[src/rtl/pipe_hazard_if.sv]
// Hazard-control bundle between the 5-stage pipeline and its stall/flush
// controller.
//   master : the pipeline side. It drives the ID/EX/MEM hazard sources and
//            receives the stall/flush/bubble controls.
//   slave  : the controller side (pipe_hazard_ctrl).
// Hazard sources:
//   id_rs1_addr_i/ren_i, id_rs2_addr_i/ren_i         ID operand use
//   ex_wb_addr_i, ex_wb_en_i, ex_mem_r_en_i          ID/EX register fields
//   ex_redirect_i, ex_mdu_op_i, mdu_done_i           EX events
//   mem_req_i, mem_ready_i                           MEM handshake
// Controls: pc/if_id/id_ex/ex_mem stalls, if_id flush, hazard_flush (ID/EX
//   bubble), ex_mem and mem_wb bubbles.
interface pipe_hazard_if;
    logic [4:0] id_rs1_addr_i;
    logic       id_rs1_ren_i;
    logic [4:0] id_rs2_addr_i;
    logic       id_rs2_ren_i;
    logic [4:0] ex_wb_addr_i;
    logic       ex_wb_en_i;
    logic       ex_mem_r_en_i;
    logic       ex_redirect_i;
    logic       ex_mdu_op_i;
    logic       mdu_done_i;
    logic       mem_req_i;
    logic       mem_ready_i;

    logic       pc_stall_o;
    logic       if_id_stall_o;
    logic       if_id_flush_o;
    logic       hazard_flush_o;
    logic       id_ex_stall_o;
    logic       ex_mem_stall_o;
    logic       ex_mem_bubble_o;
    logic       mem_wb_bubble_o;

    modport master (
        output id_rs1_addr_i, id_rs1_ren_i, id_rs2_addr_i, id_rs2_ren_i,
               ex_wb_addr_i, ex_wb_en_i, ex_mem_r_en_i, ex_redirect_i,
               ex_mdu_op_i, mdu_done_i, mem_req_i, mem_ready_i,
        input  pc_stall_o, if_id_stall_o, if_id_flush_o, hazard_flush_o,
               id_ex_stall_o, ex_mem_stall_o, ex_mem_bubble_o, mem_wb_bubble_o
    );

    modport slave (
        input  id_rs1_addr_i, id_rs1_ren_i, id_rs2_addr_i, id_rs2_ren_i,
               ex_wb_addr_i, ex_wb_en_i, ex_mem_r_en_i, ex_redirect_i,
               ex_mdu_op_i, mdu_done_i, mem_req_i, mem_ready_i,
        output pc_stall_o, if_id_stall_o, if_id_flush_o, hazard_flush_o,
               id_ex_stall_o, ex_mem_stall_o, ex_mem_bubble_o, mem_wb_bubble_o
    );
endinterface

[src/rtl/pipe_hazard_ctrl.sv]
// Central stall/flush controller for the IF/ID/EX/MEM/WB core.
// Resolves load-use hazards, taken-branch redirects, multi-cycle MDU ops and
// LSU wait states. It also keeps a saturating stall-cycle counter and a
// sticky wait-state watchdog.
// Ports:
//   clk, rst     core clock, synchronous active-high reset
//   hz           hazard sources in, pipeline controls out (slave modport)
//   state_o      registered FSM state (0 RUN, 1 MEM_WAIT, 2 MDU_WAIT)
//   stall_cnt_o  cycles with pc_stall_o=1, saturating
//   timeout_o    sticky: a wait lasted MAX_WAIT cycles (MAX_WAIT=0 disables)
module pipe_hazard_ctrl #(
    parameter int          CNT_W    = 32,
    parameter int unsigned MAX_WAIT = 256
) (
    input  logic             clk,
    input  logic             rst,
    pipe_hazard_if.slave     hz,
    output logic [1:0]       state_o,
    output logic [CNT_W-1:0] stall_cnt_o,
    output logic             timeout_o
);
    localparam logic [1:0] RUN      = 2'd0;
    localparam logic [1:0] MEM_WAIT = 2'd1;
    localparam logic [1:0] MDU_WAIT = 2'd2;

    localparam logic [31:0] WAIT_LAST = (MAX_WAIT == 0) ? 32'd0 : 32'(MAX_WAIT - 1);

    function automatic logic [CNT_W-1:0] sat_inc(input logic [CNT_W-1:0] v);
        return (&v) ? v : v + {{(CNT_W-1){1'b0}}, 1'b1};
    endfunction

    logic [1:0]  state_q;
    logic [1:0]  state_nxt;
    logic        mdu_done_q;
    logic [31:0] wait_cnt;

    logic mem_busy, mdu_busy, load_use;
    logic pc_stall, if_id_stall, if_id_flush, hazard_flush;
    logic id_ex_stall, ex_mem_stall, ex_mem_bubble, mem_wb_bubble;
    logic in_wait_nxt;

    assign mem_busy = hz.mem_req_i & ~hz.mem_ready_i;
    // A done pulse captured during an earlier stall still counts as done.
    assign mdu_busy = hz.ex_mdu_op_i & ~(hz.mdu_done_i | mdu_done_q);
    assign load_use = hz.ex_mem_r_en_i & hz.ex_wb_en_i & (hz.ex_wb_addr_i != 5'd0) &
                      ((hz.id_rs1_ren_i & (hz.id_rs1_addr_i == hz.ex_wb_addr_i)) |
                       (hz.id_rs2_ren_i & (hz.id_rs2_addr_i == hz.ex_wb_addr_i)));

    // Priority resolution. Redirects and load-use seen under a memory/MDU stall
    // are simply ignored: EX is held, so they re-present when the stall clears.
    always_comb begin
        pc_stall      = 1'b0;
        if_id_stall   = 1'b0;
        if_id_flush   = 1'b0;
        hazard_flush  = 1'b0;
        id_ex_stall   = 1'b0;
        ex_mem_stall  = 1'b0;
        ex_mem_bubble = 1'b0;
        mem_wb_bubble = 1'b0;
        state_nxt     = RUN;
        if (mem_busy) begin
            pc_stall      = 1'b1;
            if_id_stall   = 1'b1;
            id_ex_stall   = 1'b1;
            ex_mem_stall  = 1'b1;
            mem_wb_bubble = 1'b1;
            state_nxt     = MEM_WAIT;
        end else if (mdu_busy) begin
            pc_stall      = 1'b1;
            if_id_stall   = 1'b1;
            id_ex_stall   = 1'b1;
            ex_mem_bubble = 1'b1;
            state_nxt     = MDU_WAIT;
        end else if (hz.ex_redirect_i) begin
            if_id_flush   = 1'b1;
            hazard_flush  = 1'b1;
        end else if (load_use) begin
            // The bubble moves the load on, so the stall lasts one cycle only.
            pc_stall      = 1'b1;
            if_id_stall   = 1'b1;
            hazard_flush  = 1'b1;
        end
    end

    assign in_wait_nxt = (state_nxt == MEM_WAIT) || (state_nxt == MDU_WAIT);

    assign hz.pc_stall_o      = pc_stall;
    assign hz.if_id_stall_o   = if_id_stall;
    assign hz.if_id_flush_o   = if_id_flush;
    assign hz.hazard_flush_o  = hazard_flush;
    assign hz.id_ex_stall_o   = id_ex_stall;
    assign hz.ex_mem_stall_o  = ex_mem_stall;
    assign hz.ex_mem_bubble_o = ex_mem_bubble;
    assign hz.mem_wb_bubble_o = mem_wb_bubble;

    always_ff @(posedge clk) begin
        if (rst) begin
            state_q     <= RUN;
            mdu_done_q  <= 1'b0;
            wait_cnt    <= 32'd0;
            stall_cnt_o <= '0;
            timeout_o   <= 1'b0;
        end else begin
            state_q <= state_nxt;

            // Remember a done pulse while EX is frozen; drop it once EX moves.
            if (!id_ex_stall)
                mdu_done_q <= 1'b0;
            else if (hz.mdu_done_i)
                mdu_done_q <= 1'b1;

            if (in_wait_nxt)
                wait_cnt <= (&wait_cnt) ? wait_cnt : wait_cnt + 32'd1;
            else
                wait_cnt <= 32'd0;

            if ((MAX_WAIT != 0) && in_wait_nxt && (wait_cnt == WAIT_LAST))
                timeout_o <= 1'b1;

            if (pc_stall)
                stall_cnt_o <= sat_inc(stall_cnt_o);
        end
    end

    assign state_o = state_q;
endmodule
[src/flat_wrapper.sv]
// flat-port wrapper written by rule: the top's interface ports become plain ports
module pipe_hazard_ctrl_flat 
#(
    parameter int          CNT_W    = 32,
    parameter int unsigned MAX_WAIT = 256
)
  (clk, rst, state_o, stall_cnt_o, timeout_o, hz_id_rs1_addr_i, hz_id_rs1_ren_i, hz_id_rs2_addr_i, hz_id_rs2_ren_i, hz_ex_wb_addr_i, hz_ex_wb_en_i, hz_ex_mem_r_en_i, hz_ex_redirect_i, hz_ex_mdu_op_i, hz_mdu_done_i, hz_mem_req_i, hz_mem_ready_i, hz_pc_stall_o, hz_if_id_stall_o, hz_if_id_flush_o, hz_hazard_flush_o, hz_id_ex_stall_o, hz_ex_mem_stall_o, hz_ex_mem_bubble_o, hz_mem_wb_bubble_o);
  pipe_hazard_if hz_i ();
  input  logic clk;
  input  logic rst;
  output logic [1:0] state_o;
  output logic [CNT_W-1:0] stall_cnt_o;
  output logic timeout_o;
  input wire logic [$bits(hz_i.id_rs1_addr_i)-1:0] hz_id_rs1_addr_i;
  input wire logic [$bits(hz_i.id_rs1_ren_i)-1:0] hz_id_rs1_ren_i;
  input wire logic [$bits(hz_i.id_rs2_addr_i)-1:0] hz_id_rs2_addr_i;
  input wire logic [$bits(hz_i.id_rs2_ren_i)-1:0] hz_id_rs2_ren_i;
  input wire logic [$bits(hz_i.ex_wb_addr_i)-1:0] hz_ex_wb_addr_i;
  input wire logic [$bits(hz_i.ex_wb_en_i)-1:0] hz_ex_wb_en_i;
  input wire logic [$bits(hz_i.ex_mem_r_en_i)-1:0] hz_ex_mem_r_en_i;
  input wire logic [$bits(hz_i.ex_redirect_i)-1:0] hz_ex_redirect_i;
  input wire logic [$bits(hz_i.ex_mdu_op_i)-1:0] hz_ex_mdu_op_i;
  input wire logic [$bits(hz_i.mdu_done_i)-1:0] hz_mdu_done_i;
  input wire logic [$bits(hz_i.mem_req_i)-1:0] hz_mem_req_i;
  input wire logic [$bits(hz_i.mem_ready_i)-1:0] hz_mem_ready_i;
  output wire logic [$bits(hz_i.pc_stall_o)-1:0] hz_pc_stall_o;
  output wire logic [$bits(hz_i.if_id_stall_o)-1:0] hz_if_id_stall_o;
  output wire logic [$bits(hz_i.if_id_flush_o)-1:0] hz_if_id_flush_o;
  output wire logic [$bits(hz_i.hazard_flush_o)-1:0] hz_hazard_flush_o;
  output wire logic [$bits(hz_i.id_ex_stall_o)-1:0] hz_id_ex_stall_o;
  output wire logic [$bits(hz_i.ex_mem_stall_o)-1:0] hz_ex_mem_stall_o;
  output wire logic [$bits(hz_i.ex_mem_bubble_o)-1:0] hz_ex_mem_bubble_o;
  output wire logic [$bits(hz_i.mem_wb_bubble_o)-1:0] hz_mem_wb_bubble_o;
  assign hz_i.id_rs1_addr_i = hz_id_rs1_addr_i;
  assign hz_i.id_rs1_ren_i = hz_id_rs1_ren_i;
  assign hz_i.id_rs2_addr_i = hz_id_rs2_addr_i;
  assign hz_i.id_rs2_ren_i = hz_id_rs2_ren_i;
  assign hz_i.ex_wb_addr_i = hz_ex_wb_addr_i;
  assign hz_i.ex_wb_en_i = hz_ex_wb_en_i;
  assign hz_i.ex_mem_r_en_i = hz_ex_mem_r_en_i;
  assign hz_i.ex_redirect_i = hz_ex_redirect_i;
  assign hz_i.ex_mdu_op_i = hz_ex_mdu_op_i;
  assign hz_i.mdu_done_i = hz_mdu_done_i;
  assign hz_i.mem_req_i = hz_mem_req_i;
  assign hz_i.mem_ready_i = hz_mem_ready_i;
  assign hz_pc_stall_o = hz_i.pc_stall_o;
  assign hz_if_id_stall_o = hz_i.if_id_stall_o;
  assign hz_if_id_flush_o = hz_i.if_id_flush_o;
  assign hz_hazard_flush_o = hz_i.hazard_flush_o;
  assign hz_id_ex_stall_o = hz_i.id_ex_stall_o;
  assign hz_ex_mem_stall_o = hz_i.ex_mem_stall_o;
  assign hz_ex_mem_bubble_o = hz_i.ex_mem_bubble_o;
  assign hz_mem_wb_bubble_o = hz_i.mem_wb_bubble_o;
  pipe_hazard_ctrl #(.CNT_W(CNT_W), .MAX_WAIT(MAX_WAIT)) u_core (.clk(clk), .rst(rst), .hz(hz_i), .state_o(state_o), .stall_cnt_o(stall_cnt_o), .timeout_o(timeout_o));
endmodule
[config.mk]
export PLATFORM = asap7
export DESIGN_NAME = pipe_hazard_ctrl_flat
export DESIGN_NICKNAME = d
export VERILOG_FILES = /design/src/rtl/pipe_hazard_if.sv /design/src/rtl/pipe_hazard_ctrl.sv /design/src/flat_wrapper.sv
export SDC_FILE = /design/constraint.sdc
export NUM_CORES = 1
export LEC_CHECK = 0
export BUFFER_PORTS_ARGS = -buffer_cell BUFx2_ASAP7_75t_R
export CAP_MARGIN = 20
export CORE_MARGIN = 2
export CORE_UTILIZATION = 40
export CORNER = TC
export CTS_CLUSTER_SIZE = 25
export DETAILED_ROUTE_END_ITERATION = 8
export PLACE_DENSITY_LB_ADDON = 0.1
export RECOVER_POWER = 25
export SETUP_SLACK_MARGIN = 2.0
export SKIP_CTS_REPAIR_TIMING = 1
export SKIP_LAST_GASP = 1
export SLEW_MARGIN = 10
export SYNTH_ARGS = -nofsm -noshare
export SYNTH_HDL_FRONTEND = slang
export SYNTH_SLANG_ARGS = --single-unit
export TNS_END_PERCENT = 30
[constraint.sdc]
# times in ps, capacitances in fF
create_clock -name clk -period 830 [get_ports clk]
set_clock_uncertainty 15 [all_clocks]
set_input_delay 166 -clock clk [delete_from_list [all_inputs] [get_ports clk]]
set_output_delay 166 -clock clk [all_outputs]
set_load 1 [all_outputs]
==> results.json, run 1 <==
{
  "layout.nets": 493,
  "first_global_vias": 3551,
  "yosys.area_share.simple": 0.280,
  "grt_pass1_wl_um": 1770,
  "n_antenna_cell": 0,
  "synth_cell_type_count": 36,
  "core_um2": 126,
  "grt_max_degree": 32,
  "slowest_stage": "AND2x2",
  "required_ps": 649,
  "dr.first_iter.drc_count": 63,
  "p_seq_frac": 0.476,
  "die_width_um": 15.5,
  "clk_path_buf_depth": 2,
  "fill_cells": 667,
  "syn_area_per_cell_um2": 0.130,
  "wl_m3_um": 452,
  "crit_path_max_fanout": 8,
  "io_pins": 69,
  "p_leak_nw": 57.3,
  "final_max_slew_viol_count": 0,
  "max_freq_mhz": 1710,
  "dpl.hpwl_um": 813,
  "hp-class": "register to register",
  "initial_core_util": 0.418,
  "grt_use_total": 0.0567,
  "synth_seq_cells": 68,
  "yosysSeqAreaShare": 0.376,
  "period_needed_ps": 585,
  "path_class": "input pin to output pin",
  "p_int_mw": 0.162,
  "fin_crit_sh": 0.704,
  "root_buffer": "BUFx4",
  "setup-violations-final": 0,
  "cp_slowest_stage_delay_ps": 39,
  "clkPwrFrac": 0.453,
  "hold_viol": 0,
  "cts-htree-levels": 3,
  "clk_pin_slew_ps": 22,
  "p_sw_frac": 0.214,
  "cts_buffers": 9,
  "synth-adder-area-share": 0,
  "syn-cell-area_um2": 52.7,
  "synth_compound_area_frac": 0.208,
  "gp_congestion": 0.567,
  "fp.dieH_um": 15.5,
  "async_flop_share": 0,
  "cp_num_buf_inv": 3,
  "critPathMostFrequentCell": "BUFx2",
  "wl_m4_um": 134,
  "cp-end-kind": "output pin",
  "relSlewSlack": 0.401,
  "wl_m2_um": 476,
  "clk_latency_ps": 64,
  "ant_nets": 0,
  "dr_total_vias": 3799,
  "ir_drop_v": 0.000966,
  "syn_inst": 406,
  "holdWs_ps": 38.4,
  "rsz0062_at_grt": "no",
  "power.switching_mw": 0.0439,
  "crit_path_start_kind": "input pin",
  "synth_warnings": 1,
  "pwr_density_cell_mw_per_mm2": 3380,
  "synth-xor-area-share": 0.0642,
  "cts_tree": "done",
  "drive_gt1_frac": 0.386,
  "cap_violations": 0,
  "via_per_inst": 6.87,
  "overflow": 0,
  "status": "finished, final reports clean",
  "syn-num-nets": 432,
  "routedWlPerCell_um": 1.99,
  "rows": 41,
  "drc": 0,
  "fin_setup_tns_ps": 0,
  "clock_sinks": 68,
  "worstMarginPinSlew_ps": 192,
  "ys.flop_type": "DFFHQNx1",
  "wirelength_um": 1100,
  "crit_family": "buffers and inverters",
  "first_pass_iters": 4,
  "synth_comb_area_leader": "simple AND/OR/NAND/NOR gates",
  "crit_arrival_ps": 404,
  "combPwrFrac": 0.071,
  "die_area_um2": 240,
  "synthToLayoutAreaGrowth_pct": 15.6,
  "worstPathCellList": "BUFx2 -> XNOR2x2 -> OA211x2 -> AND4x1 -> OAI21x1 -> AND2x2 -> INVx1 -> BUFx2",
  "port_buffers": 68
}
-- area by class of cell --
cell class              instances  area (µm²)  share of cell area
multi-input cells             271        29.1               0.478
flip-flops and latches         68        19.8               0.326
repair buffers                 68        4.96              0.0814
clock buffers                  15        2.43              0.0400
well taps                      82        2.39              0.0393
inverters                      49        2.14              0.0352
-- registers in the layout, summed over array words and instances, names as in the netlist --
name / flops
u_core.mdu_done_q: 1
u_core.stall_cnt_o: 32
u_core.state_o: 2
u_core.timeout_o: 1
u_core.wait_cnt: 32
-- layer usage --
| layer | up-vias | track usage | share of wire |
|---|---|---|---|
| M1 | 1553 | - | - |
| M2 | 2041 | 0.127 | 0.43 |
| M7 | - | 0 | 0 |
| M3 | 166 | 0.0925 | 0.41 |
| M6 | 0 | 0 | 0 |
| M4 | 39 | 0.0418 | 0.12 |
| M5 | 0 | 0.0207 | 0.035 |
-- placed cells by master, fill, tap and decap left out, drive strengths merged --
| cell | count |
|---|---|
| AO211 | 1 |
| NOR3 | 3 |
| AOI21 | 12 |
| BUF | 83 |
| OA22 | 1 |
| NOR2 | 16 |
| OA31 | 2 |
| OA211 | 17 |
| AND3 | 23 |
| OR2 | 11 |
| AND5 | 7 |
| DFFHQN | 68 |
| AND2 | 12 |
| OR5 | 8 |
| AO33 | 1 |
| INV | 49 |
| AOI211 | 1 |
| NAND3 | 1 |
| OA21 | 27 |
| NAND2 | 14 |
| OR3 | 32 |
| OR4 | 19 |
| XOR2 | 10 |
| XNOR2 | 11 |
| OAI21 | 20 |
| AO31 | 1 |
| AO21 | 13 |
| AND4 | 8 |
-- cell usage after synthesis (4+ instances only) --
cell      count  share of area
DFFHQNx1     68           0.38
INVx1        49          0.041
OR3x1        31          0.051
OA21x2       27          0.052
AND3x1       22          0.037
OAI21x1      20          0.044
OA211x2      17          0.038
NOR2x1       16          0.027
OR4x1        16          0.031
NAND2x1      14          0.023
AO21x1       13          0.022
AND2x2       12          0.020
AOI21x1      12          0.027
BUFx2        11          0.015
XNOR2x2      11          0.033
XOR2x2        9          0.027
AND4x1        8          0.015
OR2x2         8          0.013
AND5x1        7          0.015
OR5x1         7          0.015
BUFx3         4         0.0066
-- path summary, 6_finish.rpt --
check,endpoint,depth (start not counted),slack (ps),startpoint
worst max register to register,u_core.wait_cnt[6],7,339,u_core.wait_cnt[0]
worst min register to register,u_core.stall_cnt_o[31],1,38,u_core.stall_cnt_o[31]
worst max-delay path,hz_pc_stall_o,8,245,hz_ex_wb_addr_i[2]
worst min-delay path,u_core.stall_cnt_o[31],1,38,u_core.stall_cnt_o[31]
-- logic make-up after synthesis --
logic type | count (synthesis)
AND/OR/NAND/NOR | 154
XOR/XNOR | 21
flip-flops | 68
AO/OA/AOI/OAI | 96
buffers and inverters | 67
-- power by group through the flow --
stage / sequential, mW / clock [mW] / combinational (mW)
2_1_floorplan: 0.102 / 0 / 0.0106
3_3_place_gp: 0.102 / 0 / 0.0147
5_1_grt: 0.0977 / 0.0980 / 0.0156
4_1_cts: 0.0977 / 0.0945 / 0.0148
6_report: 0.0977 / 0.0931 / 0.0146
3_5_place_dp: 0.102 / 0 / 0.0148
-- metrics by stage --
stage	instance area [µm²]	setup slack, ps	cells	utilization	total power [mW]
floorplan	52.7	281	406	-	0.112
global placement	58.5	249	538	0.463	0.117
detailed placement	58.5	245	538	0.463	0.117
CTS	60.9	245	553	0.483	0.207
global route	60.9	235	553	0.483	0.211
finish	60.9	245	553	0.483	0.206
(Power assumes the default switching activity.)
==> run 2: changes to the inputs <==
ABC_AREA = 1   (was default)
clock period = 540 ps   (was 830 ps; I/O delays follow)
==> run 2 against run 1 <==
Net effect: routed wire length grew 18%; clock power up 33%; synthesized cell count is 30% higher; critical path depth unchanged; core utilization fell by 1.6 points; critical endpoint unchanged.
==> results.json, run 2 <==
{
  "status": "finished, final reports clean",
  "drive_gt1_frac": 0.290,
  "holdPathStages": 1,
  "syn_area_per_cell_um2": 0.124,
  "die_area_um2": 283,
  "n_antenna_cell": 0,
  "overflow": 0,
  "dr.first_iter.drc_count": 123,
  "first_pass_iters": 2,
  "clk_latency_ps": 65,
  "syn-cell-area_um2": 65.8,
  "synth.area.top_cells": "DFFHQNx1 (30%), AOI21x1 (13%), XOR2x2 (12%)",
  "synthTopCellsByCount": "AOI21x1 (76), INVx1 (70), DFFHQNx1 (68)",
  "cts_tree": "done",
  "power.switching_mw": 0.0754,
  "period_needed_ps": 411,
  "clock_sinks": 68,
  "wl_m2_um": 511,
  "wl_m3_um": 653,
  "yosysSeqAreaShare": 0.301,
  "rsz0062_at_grt": "no",
  "slowest_stage": "AND3x1",
  "grt_max_degree": 35,
  "worstPathCellList": "BUFx2 -> INVx1 -> AND3x1 -> NOR2x1 -> INVx1 -> AOI21x1 -> INVx1 -> BUFx2",
  "crit_path_max_fanout": 5,
  "hold_viol": 0,
  "synth_warnings": 1,
  "rows": 46,
  "worstHoldStart": "u_core.mdu_done_q",
  "cp-end-kind": "output pin",
  "critPathMostFrequentCell": "INVx1",
  "die_width_um": 16.8,
  "synth_cell_type_count": 27,
  "r2r_start": "u_core.wait_cnt[0]",
  "syn-num-nets": 555,
  "synthToLayoutAreaGrowth_pct": 12.2,
  "crit_arrival_ps": 288,
  "combPwrFrac": 0.097,
  "multi_input_area_um2": 40.8,
  "drc": 0,
  "regArea_um2": 19.8,
  "wl_m4_um": 88,
  "root_buffer": "BUFx4",
  "synth_seq_cells": 68,
  "hp-class": "register to register",
  "required_ps": 417,
  "p_int_mw": 0.228,
  "clk_pin_slew_ps": 23,
  "rr_worst_depth": 8,
  "ant_nets": 0,
  "routedWlPerCell_um": 1.89,
  "layout_common_cells": "AOI21x1 (76), INVx1 (71), BUFx2 (69)",
  "timing.rr.end": "u_core.wait_cnt[4]",
  "wirelength_um": 1300,
  "setup-violations-final": 0,
  "yosysMostFrequentCell": "AOI21x1",
  "dr_total_vias": 4365,
  "async_flop_share": 0,
  "first_global_vias": 4242,
  "holdWs_ps": 37.0,
  "cts_buffers": 9,
  "final_common_cell": "AOI21x1",
  "relSlewSlack": 0.284,
  "synth_top_area_frac": 0.301,
  "path_class": "input pin to output pin",
  "synth_largest_area_cell": "DFFHQNx1",
  "syn_inst": 529,
  "worstMarginPinSlew_ps": 229,
  "grt_use_total": 0.0567,
  "worstHoldEndpoint": "u_core.mdu_done_q",
  "ff2ff_setup_slack_ps": 140,
  "fp.dieH_um": 16.8,
  "gp_congestion": 0.553,
  "clk_path_buf_depth": 2,
  "io_pins": 69,
  "grt_pass1_wl_um": 2070,
  "fill_cells": 867,
  "ir_drop_v": 0.00128,
  "final_max_slew_viol_count": 0,
  "cts-htree-levels": 3,
  "p_sw_frac": 0.248,
  "max_freq_mhz": 2430,
  "crit_path_start_kind": "input pin",
  "initial_core_util": 0.416,
  "cp_slowest_stage_delay_ps": 36,
  "fin_crit_sh": 0.761,
  "core_um2": 158,
  "ys.flop_type": "DFFHQNx1",
  "p_leak_nw": 66.0,
  "clkPwrFrac": 0.408,
  "port_buffers": 68,
  "dpl.hpwl_um": 985,
  "cap_violations": 0,
  "via_per_inst": 6.34,
  "pwr_density_cell_mw_per_mm2": 4110,
  "layout.nets": 618,
  "fin_setup_tns_ps": 0,
  "p_seq_frac": 0.495
}
==> run 2: metal layers <==
layer	global-route usage	share of wire	up-vias
M1	-	-	1806
M7	0	0	-
M4	0.0247	0.068	57
M3	0.116	0.50	166
M5	0.0161	0.037	0
M6	0	0	0
M2	0.118	0.39	2336
==> run 2: worst max-delay path by stage <==
stage / startpoint / to / slack, ps / cells past startpoint
after floorplan: hz_mdu_done_i / hz_pc_stall_o / 151 / 7
after global placement: hz_mdu_done_i / hz_if_id_stall_o / 131 / 8
after detailed placement: hz_mdu_done_i / hz_pc_stall_o / 128 / 8
after CTS: hz_mdu_done_i / hz_pc_stall_o / 127 / 8
after global routing: hz_mdu_done_i / hz_pc_stall_o / 120 / 8
final: hz_mdu_done_i / hz_pc_stall_o / 129 / 8
==> run 2: final cells by class <==
| type | count | area share |
|---|---|---|
| Multi-Input combinational cell | 368 | 0.552 |
| Sequential cell | 68 | 0.269 |
| Timing Repair Buffer | 73 | 0.0729 |
| Inverter | 72 | 0.0428 |
| Tap cell | 92 | 0.0363 |
| Clock buffer | 15 | 0.0267 |
| Clock inverter | 1 | 0.000987 |
==> run 2: power by group through the flow <==
stage / clock [mW] / combinational [mW] / sequential, mW
finish: 0.124 / 0.0295 / 0.150
global route: 0.131 / 0.0311 / 0.150
CTS: 0.126 / 0.0300 / 0.150
detailed placement: 0 / 0.0300 / 0.157
global placement: 0 / 0.0299 / 0.157
floorplan: 0 / 0.0231 / 0.156
==> run 2: kinds of logic after synthesis <==
| kind of cell | Yosys count | share of synthesized area |
|---|---|---|
| xor+xnor | 53 | 0.129 |
| flops | 68 | 0.301 |
| compound gates | 119 | 0.208 |
| simple gates | 196 | 0.284 |
| buf+inv | 93 | 0.0767 |
==> run 2: per-stage QoR <==
step | utilization | instance area (µm²) | worst slack (ps) | power, mW | cells
3_3_place_gp | 0.455 | 72.0 | 131 | 0.186 | 673
4_1_cts | 0.468 | 74.1 | 127 | 0.306 | 689
2_1_floorplan | - | 65.8 | 151 | 0.180 | 529
5_1_grt | 0.467 | 73.8 | 120 | 0.312 | 689
3_5_place_dp | 0.455 | 72.0 | 128 | 0.187 | 673
6_report | 0.467 | 73.8 | 129 | 0.303 | 689
==> run 2: critical path, delay by kind of cell <==
kind,cells,cell delay (ps)
simple gates,2,64
buf+inv,5,98
compound gates,1,16
